<file path="src/rtl/mc_pc_unit.sv">
// mc_pc_unit: multicycle CPU program counter, next-PC select and branch-target latch.
module mc_pc_unit #(
    parameter logic [31:0] RESET_VECTOR = 32'h0000_0000
) (
    input  logic        i_clk,
    input  logic        i_rst_n,
    output logic [31:0] o_pc,
    input  logic [31:0] i_pc_plus4,
    input  logic        i_pc_write,
    input  logic        i_pc_write_cond,
    input  logic        i_zero,
    input  logic        i_branch_ne,
    input  logic [1:0]  i_pc_src,
    input  logic        i_target_load,
    input  logic [15:0] i_imm,
    input  logic [25:0] i_jump_idx,
    input  logic [31:0] i_reg_target,
    output logic [31:0] o_branch_target,
    output logic [31:0] o_old_pc,
    output logic        o_taken,
    output logic        o_misalign
);
    if (RESET_VECTOR[1:0] != 2'b00) begin : g_align_chk
        $error("mc_pc_unit: RESET_VECTOR must be word aligned");
    end
    logic [31:0] r_pc, r_bt, r_old;
    logic        r_taken, r_mis;
    logic [31:0] w_cand;
    logic        w_we, w_ok;
    always_comb begin
        w_cand = i_pc_src == 2'b00 ? i_pc_plus4 :
                 i_pc_src == 2'b01 ? r_bt :
                 i_pc_src == 2'b10 ? {r_pc[31:28], i_jump_idx, 2'b00} : i_reg_target;
        w_we   = i_pc_write | (i_pc_write_cond & (i_zero ^ i_branch_ne));
        w_ok   = w_we & (w_cand[1:0] == 2'b00);
    end
    always_ff @(posedge i_clk) begin
        if (!i_rst_n) begin
            r_pc    <= RESET_VECTOR;
            r_bt    <= '0;
            r_old   <= '0;
            r_taken <= 1'b0;
            r_mis   <= 1'b0;
        end else begin
            r_taken <= w_ok & ~i_pc_write;
            if (w_we & ~w_ok)
                r_mis <= 1'b1;
            if (w_ok)
                r_pc <= w_cand;
            if (w_ok & i_pc_write & (i_pc_src == 2'b00))
                r_old <= r_pc;
            // target is computed from the pre-edge PC, even when the PC is written this cycle
            if (i_target_load)
                r_bt <= r_pc + {{14{i_imm[15]}}, i_imm, 2'b00};
        end
    end
    assign o_pc            = r_pc;
    assign o_branch_target = r_bt;
    assign o_old_pc        = r_old;
    assign o_taken         = r_taken;
    assign o_misalign      = r_mis;
endmodule

</file>
<file path="config.mk">
export PLATFORM = ihp-sg13g2
export DESIGN_NAME = mc_pc_unit
export DESIGN_NICKNAME = d
export VERILOG_FILES = /design/src/rtl/mc_pc_unit.sv
export SDC_FILE = /design/constraint.sdc
export NUM_CORES = 1
export LEC_CHECK = 0
export ABC_AREA = 1
export BUFFER_PORTS_ARGS = -buffer_cell sg13g2_buf_2
export CAP_MARGIN = 20
export CORE_MARGIN = 20
export CORE_UTILIZATION = 57
export DETAILED_ROUTE_END_ITERATION = 6
export HOLD_SLACK_MARGIN = 0.05
export PLACE_DENSITY = 0.91
export SLEW_MARGIN = 20
export SYNTH_ARGS = -nofsm -noshare
export SYNTH_HDL_FRONTEND = slang
export SYNTH_SLANG_ARGS = --single-unit
</file>
<file path="constraint.sdc">
create_clock -name i_clk -period 3.15 [get_ports i_clk]
set_input_delay 0.4725 -clock i_clk [delete_from_list [all_inputs] [get_ports i_clk]]
set_output_delay 0.4725 -clock i_clk [all_outputs]
set_load 0.01 [all_outputs]
</file>
# Word-level counts from Yosys, hierarchy flattened

Index checks and enable logic that the tools add are counted.

$add $sub $neg: 1
Equality and inequality tests: 3
Multiplexer cells: 3
Bitwise operators: 10
Reductions and logical operators: 3

Operators by type and width:

| cell                                                             | number |
|---|---|
| 32-bit 2-to-1 mux                                                | 3 |
| 32-bit adder                                                     | 1 |
| 1-bit bitwise AND                                                | 6 |
| 2-bit zero test                                                  | 2 |
| 3-bit != test (second input constant)                            | 1 |
| 2-bit by 1-bit == test with 1-bit output (second input constant) | 1 |
| 2-bit == test (second input constant)                            | 1 |
| 1-bit inverter                                                   | 2 |
| 2-bit AND reduction                                              | 1 |
| 1-bit OR                                                         | 1 |
| 1-bit XOR                                                        | 1 |

Register bits after elaboration: 98
Input port bits: 115
Word-level logic and storage cells: 26

# Logic depth before layout (Yosys ltp)

Gate-level depths: netlist of run 1.

Depth after elaboration: 8
Gate-level depth with buffers: 31

# Worst setup path after synthesis of run 1

OpenSTA, ideal clock, no wires.

Path kind: input-to-reg
Start point: in i_imm[0]
End point: reg r_bt[31], in the netlist o_branch_target[31]
Arrival: 2005 ps
Required time: 3029 ps
Setup slack: 1024 ps
Stages on the path: 31
Buffers on the path: 0
Cells stage by stage: nand2_2 > o21ai_1 > nand2_2 > nand2_2 > nand2_2 > nand2_2 > nand2_2 > nand2_2 > nand3_1 > nand2_2 > nand2_2 > nand2_2 > nand2_2 > nand2_2 > nand2_2 > nand2_2 > nand2_2 > nand2_2 > nand2_2 > nand2_2 > nand2_2 > nand2_2 > nand2_2 > nand2_2 > nand2_2 > nand2_2 > nand2_2 > nand3_1 > nand2_2 > nor2_2 > nor2_2

Cells in the longest elaborated chain, start to end: 1

RTL lines:

| item                 | line | source |
|---|---|---|
| start, declared      | 15   | `input logic [15:0] i_imm,` |
| 32-bit adder         | 54   | `r_bt <= r_pc + {{14{i_imm[15]}}, i_imm, 2'b00};` |
| end signal, assigned | 54   |  |
| end, declared        | 26   | `logic [31:0] r_pc, r_bt, r_old;` |

Every way passes these cells.
A chain may end at the register's enable or synchronous reset.

# Worst setup path in the final report of run 1

Start point: reg r_pc[2], in the netlist o_pc[2]
End point: reg r_bt[31], in the netlist o_branch_target[31]

Cells in the longest elaborated chain, start to end: 1

RTL lines:

| item                   | line | source |
|---|---|---|
| start, declared        | 26   |  |
| start signal, assigned | 49   | `r_pc <= w_cand;` |
| 32-bit adder           | 54   |  |

Every way passes these cells.

==> results of run 1 <==
[registers in the layout (all words and copies together), names as in the netlist]
| signal | flops |
|---|---|
| o_branch_target | 32 |
| o_misalign | 1 |
| o_old_pc | 32 |
| o_pc | 32 |
| o_taken | 1 |
[cells by family after synthesis]
logic type,share of synthesized area
muxes,0.00661
and+or+nand+nor,0.186
buffers and inverters,0.0767
DFF,0.437
xor gates and xnor gates,0.0621
other,0.000661
AOI/OAI and AO/OA,0.231
[cell usage in the layout, fill, tap and decap left out, types with 32 or more instances in the layout]
master      n
a21oi_1   110
o21ai_1   158
nand2_1    67
nand2_2    35
nor2_1     32
inv_1      79
tiehi      98
dfrbpq_1   98
buf_2     213
buf_1      68
[final timing paths]
check	from	endpoint	slack (ns)	cells past startpoint
hold / removal	i_pc_write	o_taken	0.27	2
hold reg to reg	o_old_pc[30]	o_old_pc[30]	0.29	2
setup reg to reg	o_pc[2]	o_branch_target[31]	0.95	31
setup / recovery	o_pc[2]	o_branch_target[31]	0.95	31
[through the flow]
step	hold WS (ns)	setup slack (ns)	instances	power [mW]
6_report	0.271	0.950	1143	3.16
5_1_grt	0.240	0.687	1143	3.29
4_1_cts	0.250	0.959	1143	3.17
3_5_place_dp	0.278	0.696	1112	2.45
3_3_place_gp	0.275	0.816	1112	2.43
2_1_floorplan	0.287	1.02	877	2.23
[critical path: cells and delay by family (launching register included)]
kind	cells	cell delay, ns
compound gates	1	0.18
simple gates	30	1.66
flops	1	0.24
[power by group]
part           total [mW]  switching, mW  internal, mW
Clock               0.715          0.318         0.397
Sequential           1.88         0.0722          1.81
Combinational       0.565          0.321         0.243
[area by class of cell]
type / count / area [sq um] / share of cell area
clock inverters: 14 / 76.2 / 0.00538
tie cells: 98 / 711 / 0.0502
inverters: 67 / 368 / 0.0260
multi-input cells: 564 / 5330 / 0.376
clock buffers: 17 / 392 / 0.0277
flip-flops and latches: 98 / 4800 / 0.339
repair buffers: 285 / 2480 / 0.175
[per-layer routing]
| layer | global-route usage | share of wire | vias to the layer above |
|---|---|---|---|
| Metal3 | 0.179 | 0.43 | 168 |
| Metal4 | 0.00344 | 0.037 | 0 |
| Metal1 | - | - | 3281 |
| Metal5 | 0 | 0 | - |
| Metal2 | 0.295 | 0.53 | 2802 |
==> impl_metrics.env, run 1 <==
export IMPL_dpl_hpwl_mm=22.6
export IMPL_crit_slowest_cell="dfrbpq_1"
export IMPL_placed_area_sq_mm=0.0137
export IMPL_synth_largest_area_cell="dfrbpq_1"
export IMPL_initial_utilization=0.584
export IMPL_cp_data_required_time_ns=3.37
export IMPL_ios=213
export IMPL_p_leak_nw=371
export IMPL_rsz0062_at_grt="false"
export IMPL_outcome="finished with violations"
export IMPL_synth_area_leaders="dfrbpq_1 44%, o21ai_1 13%, a21oi_1 9.1%"
export IMPL_wl_per_cell_microns=24.1
export IMPL_wl_metal4_mm=1.03
export IMPL_cts_made_buffers=17
export IMPL_synth_common_cells="158 x o21ai_1, 110 x a21oi_1, 98 x dfrbpq_1"
export IMPL_crit_arrival_ns=2.42
export IMPL_yosysSeqAreaShare=0.437
export IMPL_drv_cap=0
export IMPL_syn_avg_cell_area_sq_um=14.1
export IMPL_antenna_cells=0
export IMPL_max_freq_ghz=0.454
export IMPL_drv_fanout=1
export IMPL_grt_start_max_net_pins=17
export IMPL_drive_gt1_frac=0.241
export IMPL_worst_path_most_repeated_cell="nand2_2"
export IMPL_synth_top_area_share=0.437
export IMPL_cts_sinks=98
export IMPL_area_growth_pct=29.0
export IMPL_grt_first_pass_wirelength_mm=41.9
export IMPL_routed_wl_mm=27.5
export IMPL_critical_path_class="reg2reg"
export IMPL_maxSlewHeadroom=0.844
export IMPL_grt_overflow_total=0
export IMPL_die_area_sq_mm=0.0320
export IMPL_metal2Wirelength_mm=14.5
export IMPL_antenna_found_initial=0
export IMPL_period_share=0.699
export IMPL_dieHeight_microns=179
export IMPL_post_route_util=0.753
export IMPL_worstSetupEndpointType="flop"
export IMPL_dieWidth_microns=179
export IMPL_finClkSkew_ns=0.00360
export IMPL_first_global_vias=6219
export IMPL_violations="fanout limit"
export IMPL_grtUsageTotal=0.116
export IMPL_report_final_setup_viol=0
export IMPL_finalNetCount=1246
export IMPL_hold_viol=0
export IMPL_maxSlewViolCount=0
export IMPL_netlist_instances=780
export IMPL_yosysUniqueCellTypes=28
export IMPL_via_count=6251
export IMPL_port_buffers=212
export IMPL_min_path_type="in2reg"
export IMPL_max_stage_delay_ns=0.24
export IMPL_startpoint_type="flop"
export IMPL_clock_latency_ns=0.34
export IMPL_fill_cells=923
export IMPL_taps=0
export IMPL_drtIter0Drc=292
export IMPL_final_area_sq_mm=0.0142
export IMPL_period_needed_ns=2.20
export IMPL_crit_path_max_fanout=5
export IMPL_coreArea_sq_mm=0.0188
export IMPL_yosysMostFrequentCell="o21ai_1"
export IMPL_post_cts_setup_buffer_count=0
export IMPL_clk_pin_slew_ns=0.04
export IMPL_powerDensity_mw_per_mm2=223
export IMPL_netlist_area_sq_mm=0.0110
export IMPL_vdd_drop_max_mv=3.07
export IMPL_worst_slew_pin_slew_ns=0.392
export IMPL_via_per_inst=5.47
export IMPL_wl_metal3_mm=12.0
export IMPL_ctsHoldBuffers=0
export IMPL_ys_ff_latch=98
export IMPL_cts_tree="built"
export IMPL_cts_resized=0
export IMPL_fin_setup_tns_ns=0
export IMPL_cts_root_buf="buf_4"
export IMPL_cts_buffer_depth=2
export IMPL_synth_ff_type="dfrbpq_1"
export IMPL_dr_pass1_iters=4
export IMPL_ys_warn_count=1
export IMPL_place_gp_congestion=0.592
export IMPL_drc_errors=0
export IMPL_postRouteAntennaNets=0
export IMPL_std_cell_rows=36
export IMPL_cts_max_level=4
Note: power is estimated with default switching activity, not from simulation.
==> run 2: changes to the inputs <==
--- a/config.mk
+++ b/config.mk
@@ -9,10 +9,10 @@
 export BUFFER_PORTS_ARGS = -buffer_cell sg13g2_buf_2
 export CAP_MARGIN = 20
 export CORE_MARGIN = 20
-export CORE_UTILIZATION = 57
+export CORE_UTILIZATION = 48
 export DETAILED_ROUTE_END_ITERATION = 6
 export HOLD_SLACK_MARGIN = 0.05
-export PLACE_DENSITY = 0.91
+export PLACE_DENSITY = 0.82
 export SLEW_MARGIN = 20
 export SYNTH_ARGS = -nofsm -noshare
 export SYNTH_HDL_FRONTEND = slang
==> constraint.sdc (replaced) <==
create_clock -name i_clk -period 1.8 [get_ports i_clk]
set_input_delay 0.27 -clock i_clk [delete_from_list [all_inputs] [get_ports i_clk]]
set_output_delay 0.27 -clock i_clk [all_outputs]
set_load 0.01 [all_outputs]
==> run 2 against run 1 <==
  * The flow finishes with violations (fanout limit, setup timing)
  * Highest routed layer is now Metal5
  * Maximum frequency up 12%
  * Cell area up 6.0%
  * Die area up 14%
  * Non-clock buffer count up 58
  * Largest power group unchanged
  * Combinational power up 93%
  * Clock skew up 0.0014 ns
  * Final cell count up 5.1%
==> impl_metrics.env, run 2 (synthesized netlist as in run 1, its figures left out) <==
export IMPL_dieWidth_microns=191
export IMPL_seqCellArea_sq_mm=0.00480
export IMPL_maxSlewHeadroom=0.875
export IMPL_cts_tree="built"
export IMPL_wl_per_cell_microns=24.5
export IMPL_power_frac_clock=0.316
export IMPL_grt_overflow_total=0
export IMPL_dpl_hpwl_mm=23.7
export IMPL_grtUsageTotal=0.106
export IMPL_coreArea_sq_mm=0.0222
export IMPL_via_count=6425
export IMPL_placed_area_sq_mm=0.0140
export IMPL_multiInputGateArea_sq_mm=0.00535
export IMPL_drv_cap=0
export IMPL_max_freq_ghz=0.508
export IMPL_cts_made_buffers=17
export IMPL_min_path_type="in2reg"
export IMPL_report_final_setup_viol=9
export IMPL_mostFrequentLayoutCell="buf_2"
export IMPL_grt_first_pass_wirelength_mm=43.6
export IMPL_postRouteAntennaNets=0
export IMPL_vdd_drop_max_mv=9.10
export IMPL_worst_path_most_repeated_cell="nand2_2"
export IMPL_max_stage_delay_ns=0.19
export IMPL_mostFrequentLayoutCells="224 x buf_2, 158 x o21ai_1, 115 x buf_1"
export IMPL_via_per_inst=5.35
export IMPL_rrSetupSlack_ns=-0.17
export IMPL_port_buffers=212
export IMPL_dp_slack_ns=-0.283
export IMPL_crit_arrival_ns=2.15
export IMPL_clock_latency_ns=0.30
export IMPL_die_area_sq_mm=0.0366
export IMPL_pwr_share_comb=0.170
export IMPL_wl_metal4_microns=602
export IMPL_rsz0062_at_grt="true"
export IMPL_period_needed_ns=1.97
export IMPL_dr_pass1_iters=4
export IMPL_worst_slew_pin_slew_ns=0.312
export IMPL_crit_path_max_fanout=3
export IMPL_worstSetupEndpointType="flop"
export IMPL_p_leak_nw=541
export IMPL_dieHeight_microns=191
export IMPL_switching_share=0.218
export IMPL_cts_buffer_depth=2
export IMPL_startpoint_type="flop"
export IMPL_antenna_found_initial=0
export IMPL_path_delay_family="simple AND/OR/NAND/NOR gates"
export IMPL_seqPwrFrac=0.514
export IMPL_ctsHoldBuffers=0
export IMPL_outcome="finished with violations"
export IMPL_ios=213
export IMPL_p_total_mw=6.40
export IMPL_cts_max_level=4
export IMPL_drv_fanout=1
export IMPL_finClkSkew_ns=0.00504
export IMPL_wl_metal3_mm=12.9
export IMPL_clk_pin_slew_ns=0.03
export IMPL_p_int_mw=5.01
export IMPL_period_share=1.09
export IMPL_finalNetCount=1304
export IMPL_drive_gt1_frac=0.246
export IMPL_routed_wl_mm=29.4
export IMPL_drc_errors=0
export IMPL_maxSlewViolCount=0
export IMPL_crit_slowest_cell="dfrbpq_2"
export IMPL_path_buf_inv=0
export IMPL_cts_root_buf="buf_8"
export IMPL_std_cell_rows=39
export IMPL_cp_data_required_time_ns=1.98
export IMPL_place_gp_congestion=0.586
export IMPL_violations="fanout limit, setup timing"
export IMPL_hold_viol=0
export IMPL_metal2Wirelength_mm=15.8
export IMPL_cts_sinks=98
export IMPL_first_global_vias=6328
export IMPL_final_area_sq_mm=0.0150
export IMPL_taps=0
export IMPL_setup_ws_ns=-0.169
export IMPL_antenna_cells=0
export IMPL_switchingPower_mw=1.39
export IMPL_area_growth_pct=36.8
export IMPL_critical_path_class="reg2reg"
export IMPL_initial_utilization=0.494
export IMPL_powerDensity_mw_per_mm2=426
export IMPL_grt_start_max_net_pins=17
export IMPL_drtIter0Drc=312
export IMPL_fill_cells=1173
run 2: layer usage:
metal / global-route usage / share of wire / vias up
Metal1: - / - / 3405
Metal2: 0.271 / 0.54 / 2897
Metal3: 0.166 / 0.44 / 119
Metal4: 0 / 0.020 / 4
Metal5: 0 / 0.00020 / -
run 2: final cells by class:
| class | count | share of cell area |
|---|---|---|
| tie cells | 98 | 0.0474 |
| clock buffers | 17 | 0.0499 |
| multi-input cells | 564 | 0.356 |
| repair buffers | 343 | 0.197 |
| flip-flops and latches | 98 | 0.320 |
| clock inverters | 14 | 0.00507 |
| inverters | 67 | 0.0249 |
run 2: worst register-to-register path: cells and delay by family, from the launching register on:
| kind | cells | stage delay, ns |
|---|---|---|
| AO/OA/AOI/OAI | 2 | 0.18 |
| flip-flops | 1 | 0.19 |
| AND/OR/NAND/NOR | 29 | 1.49 |
run 2: stage by stage:
step                cells  hold WS [ns]  utilization  TNS [ns]
CTS                  1192         0.111        0.672    -0.582
detailed placement   1150         0.278        0.630     -2.27
finish               1201         0.125        0.676     -1.01
floorplan             877         0.287            -    -0.393
global route         1201         0.108        0.676     -3.19
global placement     1150         0.275        0.630     -1.66
run 2: timing repair:
| action | CTS | global route |
|---|---|---|
| gates resized for setup | 6 | 7 |
| setup buffers | 11 | 17 |
| pin swaps | 2 | 8 |
| endpoints found under the setup margin | 8 | 13 |
run 2: power groups by stage:
stage	registers, mW	logic [mW]	clock network, mW
global route	3.31	1.20	2.14
detailed placement	3.32	1.03	0
finish	3.29	1.09	2.02
CTS	3.29	1.05	2.07
floorplan	3.32	0.585	0
global placement	3.31	1.00	0
run 2: final timing paths:
path | cells after the start | endpoint | start
hold / removal | 2 | o_taken | i_pc_write
setup reg to reg | 31 | o_branch_target[29] | o_pc[2]
hold reg to reg | 2 | o_old_pc[17] | o_old_pc[17]
setup / recovery | 31 | o_branch_target[29] | o_pc[2]
==> run 3: changes to the inputs <==
--- a/config.mk
+++ b/config.mk
@@ -12,7 +12,7 @@
 export CORE_UTILIZATION = 48
 export DETAILED_ROUTE_END_ITERATION = 6
 export HOLD_SLACK_MARGIN = 0.05
-export PLACE_DENSITY = 0.82
+export PLACE_DENSITY_LB_ADDON = 0.08
 export SLEW_MARGIN = 20
 export SYNTH_ARGS = -nofsm -noshare
 export SYNTH_HDL_FRONTEND = slang
==> run 3 against run 2 <==
  * The flow still finishes with violations (fanout limit, setup timing)
  * Via count down 1.2%
  * Routed wire length up 2.2%
  * Combinational power about the same
  * Final cell count up 1.6%
  * Sequential power about the same
  * Global-route usage up 0.47 points
  * Sequential cell count unchanged
  * Highest routed layer is now Metal4
  * Register-to-register slack worse by 0.04 ns
  * Die area unchanged
==> impl_metrics.env, run 3 (synthesized netlist as in run 1, its figures left out) <==
export IMPL_die_area_sq_mm=0.0366
export IMPL_drv_cap=0
export IMPL_cts_buffer_depth=2
export IMPL_period_share=1.12
export IMPL_port_buffers=212
export IMPL_path_buf_inv=17
export IMPL_postRouteAntennaNets=0
export IMPL_initial_utilization=0.494
export IMPL_area_growth_pct=38.0
export IMPL_fill_cells=1200
export IMPL_grt_overflow_total=0
export IMPL_report_final_setup_viol=10
export IMPL_min_path_type="in2reg"
export IMPL_finalNetCount=1323
export IMPL_post_route_util=0.682
export IMPL_grt_first_pass_wirelength_mm=45.4
export IMPL_crit_path_max_fanout=2
export IMPL_worstSetupEndpointType="flop"
export IMPL_antenna_found_initial=0
export IMPL_wl_metal4_microns=734
export IMPL_rsz0062_at_grt="true"
export IMPL_antenna_cells=0
export IMPL_place_gp_congestion=0.566
export IMPL_cts_made_buffers=17
export IMPL_worst_slew_pin_slew_ns=0.274
export IMPL_dieHeight_microns=191
export IMPL_ios=213
export IMPL_powerDensity_mw_per_mm2=425
export IMPL_crit_slowest_cell="dfrbpq_2"
export IMPL_drc_errors=0
export IMPL_cts_tree="built"
export IMPL_cts_sinks=98
export IMPL_drtIter0Drc=339
export IMPL_wl_per_cell_microns=24.6
export IMPL_maxSlewHeadroom=0.891
export IMPL_routed_top_layer="Metal4"
export IMPL_violations="fanout limit, setup timing"
export IMPL_routed_wl_mm=30.0
export IMPL_max_stage_delay_ns=0.19
export IMPL_p_leak_nw=526
export IMPL_place_inst=1154
export IMPL_cts_max_level=4
export IMPL_path_delay_family="buffers and inverters"
export IMPL_mostFrequentLayoutCells="222 x buf_2, 158 x o21ai_1, 134 x buf_1"
export IMPL_crit_arrival_ns=2.19
export IMPL_drv_fanout=1
export IMPL_grt_start_max_net_pins=17
export IMPL_metal2Wirelength_mm=15.6
export IMPL_hold_viol=0
export IMPL_grtUsageTotal=0.111
export IMPL_mostFrequentLayoutCell="buf_2"
export IMPL_taps=0
export IMPL_via_count=6350
export IMPL_ctsHoldBuffers=0
export IMPL_first_global_vias=6463
export IMPL_period_needed_ns=2.01
export IMPL_coreArea_sq_mm=0.0222
export IMPL_wl_metal3_mm=13.7
export IMPL_max_freq_ghz=0.497
export IMPL_clock_latency_ns=0.30
export IMPL_finClkSkew_ns=0.0106
export IMPL_maxSlewViolCount=0
export IMPL_vdd_drop_max_mv=10.5
export IMPL_cts_root_buf="buf_8"
export IMPL_startpoint_type="flop"
export IMPL_holdWs_ns=0.115
export IMPL_std_cell_rows=39
export IMPL_worst_path_most_repeated_cell="buf_1"
export IMPL_cp_data_required_time_ns=1.98
export IMPL_drive_gt1_frac=0.243
export IMPL_layoutNonFillerInstCount=1220
export IMPL_dieWidth_microns=191
export IMPL_via_per_inst=5.20
export IMPL_dp_slack_ns=-0.293
export IMPL_dpl_hpwl_mm=24.2
export IMPL_clk_pin_slew_ns=0.03
export IMPL_critical_path_class="reg2reg"
export IMPL_setup_ws_ns=-0.212
export IMPL_dr_pass1_iters=4
export IMPL_crit_chain="nand2_2 > o21ai_1 > buf_1 > buf_1 > buf_1 > buf_1 > buf_1 > buf_1 > buf_1 > buf_1 > buf_2 > buf_1 > buf_1 > buf_1 > buf_1 > buf_1 > buf_1 > buf_1 > buf_1 > xnor2_1 > a21oi_1"
export IMPL_outcome="finished with violations"
## run 3: path summary, 6_finish.rpt
| kind | start | to | slack [ns] | depth (start not counted) |
|---|---|---|---|---|
| setup / recovery | o_pc[2] | o_branch_target[4] | -0.21 | 21 |
| hold / removal | i_pc_write | o_taken | 0.11 | 2 |
| setup reg to reg | o_pc[2] | o_branch_target[4] | -0.21 | 21 |
| hold reg to reg | o_old_pc[1] | o_old_pc[1] | 0.28 | 2 |
## run 3: metal layers
layer / global-route usage / up-vias
Metal1: - / 3445
Metal2: 0.273 / 2789
Metal3: 0.180 / 116
Metal4: 0.00123 / 0
Metal5: 0 / -
## run 3: final cells by class
cell class	instances	area [sq um]	area share
Tie cell	98	711	0.0469
Clock inverter	14	76.2	0.00503
Timing Repair Buffer	362	3090	0.204
Clock buffer	17	749	0.0494
Sequential cell	98	4800	0.317
Multi-Input combinational cell	564	5350	0.353
Inverter	67	370	0.0244
## run 3: repair_timing
action	CTS	global route
pin swaps	3	9
setup endpoints to repair	9	17
setup buffers	49	7
gates resized for setup	4	7
## run 3: metrics by stage
step	power [mW]	cell area [sq um]	setup TNS [ns]
floorplan	3.90	11700	-0.393
global placement	4.34	14100	-2.12
detailed placement	4.36	14100	-2.54
CTS	6.46	15200	-0.844
global route	6.69	15200	-3.57
finish	6.44	15200	-1.35
## run 3: where the power goes
group	switching (mW)	internal, mW	total (mW)
clock network	0.690	1.35	2.04
registers	0.127	3.17	3.30
logic	0.605	0.493	1.10
total	1.42	5.02	6.44
